File: src/rtl/multiplier_iterative.sv
// -----------------------------------------------------------------------------
// multiplier_iterative
//   Iterative shift-add multiplier. The controller, the iteration counter and
//   the datapath are all in this one block. It produces a WIDTH x WIDTH ->
//   2*WIDTH product and handles one partial product per clock. The operands
//   are signed or unsigned, chosen for each operation. When EARLY_EXIT is set,
//   the block can finish early once no multiplier bits remain. The product is
//   held until the consumer acknowledges it.
//
// Parameters
//   WIDTH        operand width in bits (>= 2); the result is 2*WIDTH bits
//   EARLY_EXIT   1: finish as soon as the remaining multiplier bits are zero
//
// Ports
//   clock         rising-edge clock
//   n_reset       asynchronous, active-low reset
//   start         request; accepted only while ready=1
//   signed_mode   1: two's-complement operands; sampled with start
//   multiplicand  operand A; sampled with start
//   multiplier    operand B; sampled with start
//   ack           consumer has taken the result; honoured only while done=1
//   abort         synchronous cancel; takes effect from any state
//   ready         idle; a start can be accepted
//   busy          iterating
//   done          result valid and held
//   result        product; valid while done=1, otherwise holds the last value
// -----------------------------------------------------------------------------
module multiplier_iterative #(
  parameter int WIDTH      = 8,
  parameter bit EARLY_EXIT = 1'b0
) (
  input  logic                 clock,
  input  logic                 n_reset,
  input  logic                 start,
  input  logic                 signed_mode,
  input  logic [WIDTH-1:0]     multiplicand,
  input  logic [WIDTH-1:0]     multiplier,
  input  logic                 ack,
  input  logic                 abort,
  output logic                 ready,
  output logic                 busy,
  output logic                 done,
  output logic [2*WIDTH-1:0]   result
);

  localparam int PW = 2 * WIDTH;
  localparam int CW = $clog2(WIDTH + 1);

  localparam logic [CW-1:0] CNT_INIT = CW'(WIDTH);
  localparam logic [CW-1:0] CNT_ONE  = CW'(1);

  typedef enum logic [1:0] {
    S_IDLE = 2'd0,
    S_BUSY = 2'd1,
    S_DONE = 2'd2
  } state_t;

  state_t          state_reg;
  logic            ready_reg;
  logic            busy_reg;
  logic            done_reg;
  logic [PW-1:0]   a_reg;
  logic [WIDTH-1:0] b_reg;
  logic [PW-1:0]   acc_reg;
  logic [CW-1:0]   cnt_reg;
  logic            sgn_reg;
  logic [PW-1:0]   result_reg;

  // Datapath values for the next edge
  logic [PW-1:0]    a_load_next;
  logic [PW-1:0]    acc_next;
  logic [PW-1:0]    a_next;
  logic [WIDTH-1:0] b_next;
  logic [CW-1:0]    cnt_next;
  logic             last_iter;
  logic             sub_step;
  logic             rem_zero;
  logic             finish;

  // The sign bit fills the upper half only for signed operations.
  // Otherwise the upper half is zero.
  logic [WIDTH-1:0] ext_bits;
  genvar gi;
  generate
    for (gi = 0; gi < WIDTH; gi++) begin : g_ext
      assign ext_bits[gi] = signed_mode & multiplicand[WIDTH-1];
    end
  endgenerate

  always_comb begin
    a_load_next = {ext_bits, multiplicand};
    last_iter   = (cnt_reg == CNT_ONE);
    // In two's complement the MSB of a signed multiplier has negative weight.
    // So the final partial product is subtracted, not added.
    sub_step    = sgn_reg & last_iter;
    acc_next    = acc_reg;
    if (b_reg[0]) begin
      if (sub_step) begin
        acc_next = acc_reg - a_reg;
      end else begin
        acc_next = acc_reg + a_reg;
      end
    end
    a_next   = a_reg << 1;
    b_next   = b_reg >> 1;
    cnt_next = cnt_reg - CNT_ONE;
    // A negative signed multiplier keeps its MSB set in b_reg until the last
    // step. So early exit never fires for it.
    rem_zero = (b_next == '0);
    finish   = last_iter | (EARLY_EXIT & rem_zero);
  end

  // The controller and the datapath share one sequential block.
  // ready, busy and done are registered, and they always match state_reg.
  always_ff @(posedge clock or negedge n_reset) begin
    if (!n_reset) begin
      state_reg  <= S_IDLE;
      ready_reg  <= 1'b1;
      busy_reg   <= 1'b0;
      done_reg   <= 1'b0;
      a_reg      <= '0;
      b_reg      <= '0;
      acc_reg    <= '0;
      cnt_reg    <= '0;
      sgn_reg    <= 1'b0;
      result_reg <= '0;
    end else if (abort) begin
      // Cancel from any state. The last completed result is kept.
      state_reg <= S_IDLE;
      ready_reg <= 1'b1;
      busy_reg  <= 1'b0;
      done_reg  <= 1'b0;
    end else begin
      case (state_reg)
        S_IDLE: begin
          if (start) begin
            a_reg     <= a_load_next;
            b_reg     <= multiplier;
            acc_reg   <= '0;
            cnt_reg   <= CNT_INIT;
            sgn_reg   <= signed_mode;
            state_reg <= S_BUSY;
            ready_reg <= 1'b0;
            busy_reg  <= 1'b1;
            done_reg  <= 1'b0;
          end
        end
        S_BUSY: begin
          acc_reg <= acc_next;
          a_reg   <= a_next;
          b_reg   <= b_next;
          cnt_reg <= cnt_next;
          if (finish) begin
            result_reg <= acc_next;
            state_reg  <= S_DONE;
            ready_reg  <= 1'b0;
            busy_reg   <= 1'b0;
            done_reg   <= 1'b1;
          end
        end
        S_DONE: begin
          // In this state start is ignored, even when it comes with ack.
          if (ack) begin
            state_reg <= S_IDLE;
            ready_reg <= 1'b1;
            busy_reg  <= 1'b0;
            done_reg  <= 1'b0;
          end
        end
        default: begin
          state_reg <= S_IDLE;
          ready_reg <= 1'b1;
          busy_reg  <= 1'b0;
          done_reg  <= 1'b0;
        end
      endcase
    end
  end

  assign ready  = ready_reg;
  assign busy   = busy_reg;
  assign done   = done_reg;
  assign result = result_reg;

endmodule

File: config.mk
export PLATFORM = asap7
export DESIGN_NAME = multiplier_iterative
export DESIGN_NICKNAME = d
export VERILOG_FILES = /design/src/rtl/multiplier_iterative.sv
export SDC_FILE = /design/constraint.sdc
export NUM_CORES = 1
export LEC_CHECK = 0
export BUFFER_PORTS_ARGS = -buffer_cell BUFx2_ASAP7_75t_R
export CORE_MARGIN = 1.2
export CORE_UTILIZATION = 40
export CORNER = WC
export CTS_BUF_LIST = BUFx16f_ASAP7_75t_R
export CTS_CLUSTER_SIZE = 40
export DETAILED_ROUTE_END_ITERATION = 10
export HOLD_SLACK_MARGIN = 10.0
export SYNTH_ARGS = -nofsm -noshare
export SYNTH_HDL_FRONTEND = slang
export SYNTH_SLANG_ARGS = --single-unit
File: constraint.sdc
# times in ps, capacitances in fF
create_clock -name clock -period 1420 [get_ports clock]
set_input_delay 284 -clock clock [delete_from_list [all_inputs] [get_ports clock]]
set_output_delay 284 -clock clock [all_outputs]
set_load 5 [all_outputs]
==> flow_summary.json, run 1 <==
{
  "outcome": "completed",
  "nNetsFinal": 593,
  "grt_use_total_pct": 7.28,
  "h-tree-depth": 3,
  "worstSetupPathType": "flop to flop",
  "fin_cells": 669,
  "crit_chain": "NAND2x1, OR4x1, AND2x2, XNOR2x2, FAx1, INVx1, AO21x1, OA21x2, AO221x1, AND5x1, OR3x2, OA21x2, XOR2x2, AND4x1, OR3x1",
  "firstDrtPassIters": 4,
  "synthFlopType": "DFFASRHQNx1",
  "min_path_type": "flop to flop",
  "clockBufferDepth": 2,
  "drv_slew": 0,
  "slowest_stage": "DFFASRHQNx1",
  "ys_ff_latch": 64,
  "fin_setup_tns_ps": 0,
  "clk_latency_ps": 66,
  "r2r-start": "cnt_reg[2]",
  "cts.reportedPaths.clkPinSlew_ps": 16,
  "grt_max_degree": 42,
  "wl_m2_um": 556,
  "chipHeight_um": 15.3,
  "wl_m4_um": 85,
  "fp.dieW_um": 15.3,
  "drc": 0,
  "hold_viol": 0,
  "cellLeakagePower_uw": 0.769,
  "dr_wl_m3_um": 628,
  "worstSetupEndpoint": "acc_reg[10]",
  "end_kind": "flop",
  "cts_tree": "done",
  "rsz0062_at_grt": "no",
  "worstPathArrival_ps": 889,
  "max-cap-violations": 0,
  "dp_cells": 653,
  "drive_gt1_share_pct": 36.5,
  "syn_area_sq_um": 66.1,
  "cpPeakStageDelay_ps": 111,
  "die_area_sq_um": 233,
  "fillers": 850,
  "cp-start-kind": "flop",
  "ys_seq_area_share_pct": 36.7,
  "io_pins": 41,
  "cts_made_buffers": 9,
  "clock_sink_count": 64,
  "start_util_pct": 40.7,
  "period_share_pct": 60.3,
  "fin_crit_ps": 856,
  "grt_overflow_total": 0,
  "viasPerCell": 6.95,
  "cts_setup_buffers": 0,
  "cpMostUsedCell": "OA21x2",
  "grt_first_pass_wirelength_mm": 2.16,
  "finClkSkew_ps": 4.70,
  "worstPathMaxFanout": 7,
  "cp-startpoint": "cnt_reg[2]",
  "slew_headroom_pct": 34.4,
  "dpl.hpwl_um": 960,
  "initialDrtViolationCount": 87,
  "synth_cells": 471,
  "yosys_warnings": 1,
  "wirelength_mm": 1.31,
  "place_congestion": 0.546,
  "fmax_mhz": 1170,
  "rr_endpoint": "acc_reg[10]",
  "ctsRootBufferMaster": "BUFx16f",
  "crit_required_ps": 1453,
  "vias": 4647,
  "ys_types": 41,
  "cts_resized": 0,
  "setup_viol": 0,
  "worst_slew_pin_slew_ps": 210,
  "ff2ff_path_depth": 15,
  "wl_per_cell_um": 1.96,
  "ir_worst_vdd_mv": 0.785,
  "antenna_cells": 0,
  "avgSynthCellArea_sq_um": 0.140,
  "fp.coreArea_sq_um": 162,
  "syn_to_final_growth_pct": 16.4,
  "synth-async-reset-ratio_pct": 100,
  "port_buffers": 40,
  "pwr_density_cell_nw_per_um2": 3120,
  "grt_pass1_vias": 4353,
  "reg2reg_slack_ps": 564,
  "hold_buffers": 0,
  "ant_nets": 0,
  "rows": 47
}
## placed cells by master (no fill, tap or decap), types with 5 or more instances in the layout
cell and count:
AND2x2 29, AND3x1 20, AND4x1 9, AO21x1 38, AO222x2 9, AO22x1 5, AOI21x1 20, BUFx16f 9
BUFx2 46, DFFASRHQNx1 64, INVx1 49, MAJx2 10, NAND2x1 21, NOR2x1 11, OA211x2 14, OA21x2 28
OAI21x1 10, OAI22x1 9, OR2x2 13, OR3x1 14, OR4x1 8, TIEHIx1 64, XNOR2x1 6, XNOR2x2 22
XOR2x2 12
## report_power, final
group | switching (uW) | leakage (uW) | internal [uW]
Combinational | 55.9 | 0.549 | 60.7
Sequential | 13.1 | 0.144 | 51.3
Clock | 22.0 | 0.0753 | 36.3
Total | 91.0 | 0.769 | 148
## logic make-up after synthesis
| family | share of synthesized area (%) |
|---|---|
| AO/OA/AOI/OAI | 25.3 |
| AND/OR/NAND/NOR | 19.7 |
| buffers and inverters | 5.89 |
| flip-flops | 36.7 |
| XOR/XNOR | 10.1 |
| adder cells (fa/ha/maj) | 2.29 |
| other | 0.0661 |
## Yosys cell counts, types with 2 or more instances
| cell | instances | share of area (%) |
|---|---|---|
| OR3x1 | 14 | 1.9 |
| NAND2x1 | 21 | 2.8 |
| OA31x2 | 2 | 0.66 |
| AO32x1 | 3 | 0.53 |
| AO221x1 | 3 | 0.66 |
| AND4x1 | 9 | 1.4 |
| AO21x1 | 38 | 5.0 |
| AOI21x1 | 20 | 3.5 |
| BUFx2 | 20 | 2.2 |
| OAI22x1 | 9 | 2.0 |
| INVx1 | 49 | 3.2 |
| OA211x2 | 14 | 2.5 |
| NAND3x1 | 3 | 0.73 |
| DFFASRHQNx1 | 64 | 37 |
| OR4x1 | 8 | 1.2 |
| AO22x1 | 5 | 0.99 |
| AND5x2 | 2 | 0.88 |
| AND4x2 | 2 | 0.35 |
| AOI211x1 | 3 | 0.79 |
| AO222x2 | 9 | 2.4 |
| XOR2x2 | 12 | 2.9 |
| OA21x2 | 28 | 4.3 |
| XNOR2x1 | 6 | 1.6 |
| MAJx2 | 10 | 2.0 |
| AND2x2 | 29 | 3.8 |
| OAI21x1 | 10 | 1.8 |
| OR2x2 | 13 | 1.7 |
| NOR2x1 | 11 | 1.5 |
| XNOR2x2 | 22 | 5.3 |
| AND3x1 | 20 | 2.6 |
| AND5x1 | 2 | 0.35 |
## final cells by class
cell class,instances,area (sq um),area share (%)
clock inverter,7,0.685,0.890
tap,94,2.74,3.56
clock buffer,9,2.89,3.75
sequential,64,24.3,31.5
tie,64,2.80,3.64
multi-input combinational,334,37.9,49.3
inverter,50,2.20,2.86
timing repair buffer,47,3.44,4.47
## worst max-delay path: cells and delay by family, from the launching register on
family | cells | cell delay, ps
adder cells (fa/ha/maj) | 1 | 48
XOR/XNOR | 2 | 100
AO/OA/AOI/OAI | 4 | 180
AND/OR/NAND/NOR | 7 | 344
buffers and inverters | 1 | 37
flip-flops | 1 | 111
## stage by stage
stage | total power [uW] | cell area, sq um | setup slack [ps] | util [%] | hold WS (ps)
5_1_grt | 249 | 77.0 | 534 | 47.4 | 92.2
2_1_floorplan | 168 | 68.9 | 614 | - | 83.7
4_1_cts | 241 | 77.0 | 565 | 47.4 | 89.3
3_3_place_gp | 181 | 73.4 | 589 | 45.2 | 87.7
3_5_place_dp | 182 | 73.4 | 572 | 45.2 | 89.3
6_report | 240 | 77.0 | 564 | 47.4 | 88.2
## worst min path at each step
stage	from	end	slack (ps)	cells after the start
4_1_cts	a_reg[15]	a_reg[15]	89	1
3_5_place_dp	a_reg[15]	a_reg[15]	89	1
2_1_floorplan	a_reg[15]	a_reg[15]	84	1
3_3_place_gp	a_reg[15]	a_reg[15]	88	1
6_report	a_reg[15]	a_reg[15]	88	1
5_1_grt	a_reg[15]	a_reg[15]	92	1
## routing by layer
layer,vias to the layer above,global-route usage [%],share of wire (%)
M1,1784,-,-
M2,2654,17.0,42
M3,176,14.0,48
M4,33,2.00,6.5
M5,0,2.59,3.1
M6,0,0,0
M7,-,0,0
(Power assumes the default switching activity.)
==> run 2: changes to the inputs <==
==> constraint.sdc (replaced) <==
# times in ps, capacitances in fF
create_clock -name clock -period 740 [get_ports clock]
set_input_delay 148 -clock clock [delete_from_list [all_inputs] [get_ports clock]]
set_output_delay 148 -clock clock [all_outputs]
set_load 5 [all_outputs]
==> flow_summary.json, run 2 (same netlist as run 1, synthesis figures left out) <==
{
  "hold_viol": 0,
  "h-tree-depth": 3,
  "period_share_pct": 102,
  "cellLeakagePower_uw": 0.801,
  "io_pins": 41,
  "drive_gt1_share_pct": 39.5,
  "clockBufferDepth": 2,
  "violations": "setup timing",
  "start_util_pct": 40.7,
  "stdcell_area_sq_um": 79.0,
  "slew_headroom_pct": 26.1,
  "ctsRootBufferMaster": "BUFx16f",
  "cts_made_buffers": 9,
  "max-cap-violations": 0,
  "grt_max_degree": 39,
  "ant_nets": 0,
  "nNetsFinal": 621,
  "pwr-share-comb_pct": 51.3,
  "p_sw_share_pct": 37.5,
  "cts_tree": "done",
  "outcome": "complete, but fails checks",
  "firstDrtPassIters": 4,
  "switching_power_uw": 175,
  "crit_required_ps": 771,
  "place_congestion": 0.555,
  "cp-start-kind": "flop",
  "setup_viol": 3,
  "viasPerCell": 6.89,
  "fp.coreArea_sq_um": 162,
  "clk_latency_ps": 65,
  "clock_sink_count": 64,
  "fmax_mhz": 1320,
  "cellInternalPower_uw": 291,
  "fin_ws_ps": -16.1,
  "pwr_density_cell_nw_per_um2": 5910,
  "min_path_type": "flop to flop",
  "worst_slew_pin_slew_ps": 236,
  "grt_first_pass_wirelength_mm": 2.18,
  "cts.reportedPaths.clkPinSlew_ps": 15,
  "antenna_cells": 0,
  "finClkSkew_ps": 4.84,
  "port_buffers": 40,
  "grt_pass1_vias": 4418,
  "worstPathMaxFanout": 5,
  "final_common_cell": "BUFx2",
  "end_kind": "flop",
  "fillers": 854,
  "hold_buffers": 0,
  "drc": 0,
  "dpl.hpwl_mm": 1.01,
  "fin_cells": 697,
  "grt_use_total_pct": 7.33,
  "dp_slack_ps": -8.91,
  "ir_worst_vdd_mv": 1.40,
  "wl_per_cell_um": 1.93,
  "syn_to_final_growth_pct": 19.4,
  "grt_overflow_total": 0,
  "wirelength_mm": 1.35,
  "worstSetupPathType": "flop to flop",
  "worstPathArrival_ps": 787,
  "die_area_sq_um": 233,
  "mostFrequentLayoutCells": "71 x BUFx2, 64 x DFFASRHQNx1, 64 x TIEHIx1, 49 x INVx1, 38 x AO21x1",
  "chipHeight_um": 15.3,
  "fp.dieW_um": 15.3,
  "dpl_cell_area_sq_um": 75.3,
  "initialDrtViolationCount": 158,
  "pwr-share-clk_pct": 23.2,
  "power.total_uw": 467,
  "drv_slew": 0,
  "pwr-share-seq_pct": 25.5,
  "fin_crit_ps": 756,
  "rows": 47,
  "dp_cells": 679,
  "vias": 4800,
  "rsz0062_at_grt": "yes"
}
-- run 2: power groups by stage --
stage / registers, uW / clock network (uW) / logic (uW)
6_report: 119 / 108 / 239
5_1_grt: 121 / 113 / 251
4_1_cts: 119 / 110 / 240
3_5_place_dp: 120 / 0 / 239
3_3_place_gp: 120 / 0 / 237
2_1_floorplan: 118 / 0 / 203
-- run 2: layout make-up --
type	instances	area [sq um]	area share [%]
Clock buffer	9	2.89	3.66
Tie cell	64	2.80	3.55
Clock inverter	7	0.569	0.720
Sequential cell	64	24.3	30.7
Multi-Input combinational cell	334	37.9	48.1
Inverter	50	2.20	2.79
Tap cell	94	2.74	3.47
Timing Repair Buffer	75	5.55	7.04
-- run 2: worst paths after layout --
kind | from | to | slack [ps] | cells after the start
setup / recovery | cnt_reg[3] | acc_reg[10] | -16 | 15
hold / removal | a_reg[15] | a_reg[15] | 86 | 1
setup reg to reg | cnt_reg[3] | acc_reg[10] | -16 | 15
hold reg to reg | a_reg[15] | a_reg[15] | 86 | 1
max in group asynchronous | n_reset | result[9] | 480 | 2
min in group asynchronous | n_reset | result[1] | 113 | 1
-- run 2: timing repair --
action                     4_1_cts  5_1_grt
pin swaps                        0        1
gates resized for setup          1        0
setup buffers                    1        1
setup endpoints to repair        5       10
-- run 2: routing by layer --
| layer | vias up | global-route usage, % | routed length [um] |
|---|---|---|---|
| M1 | 1839 | - | - |
| M2 | 2731 | 17.1 | 562 |
| M3 | 197 | 14.4 | 646 |
| M4 | 33 | 1.95 | 102 |
| M5 | 0 | 2.30 | 36 |
| M6 | 0 | 0 | 0 |
| M7 | - | 0 | 0 |
-- run 2: per-stage QoR --
stage          util [%]  TNS (ps)  hold WS [ps]
2_1_floorplan         -      -391          83.7
3_3_place_gp       46.4     -1.02          87.7
3_5_place_dp       46.4     -10.5          87.2
4_1_cts            48.6     -19.5          87.2
5_1_grt            48.6      -179          88.7
6_report           48.6     -22.3          85.9
-- run 2: critical path, cell delays in order, from the launching register on --
cell and delay, ps:
DFFASRHQNx1 86, INVx1 21, OR4x1 64, AND2x2 36, XNOR2x2 42, FAx1 39
INVx1 28, AO21x1 36, OA21x2 36, AO221x1 53, AND5x1 38, OR3x2 64
OA21x2 51, XOR2x2 56, AND4x1 45, OR3x1 25
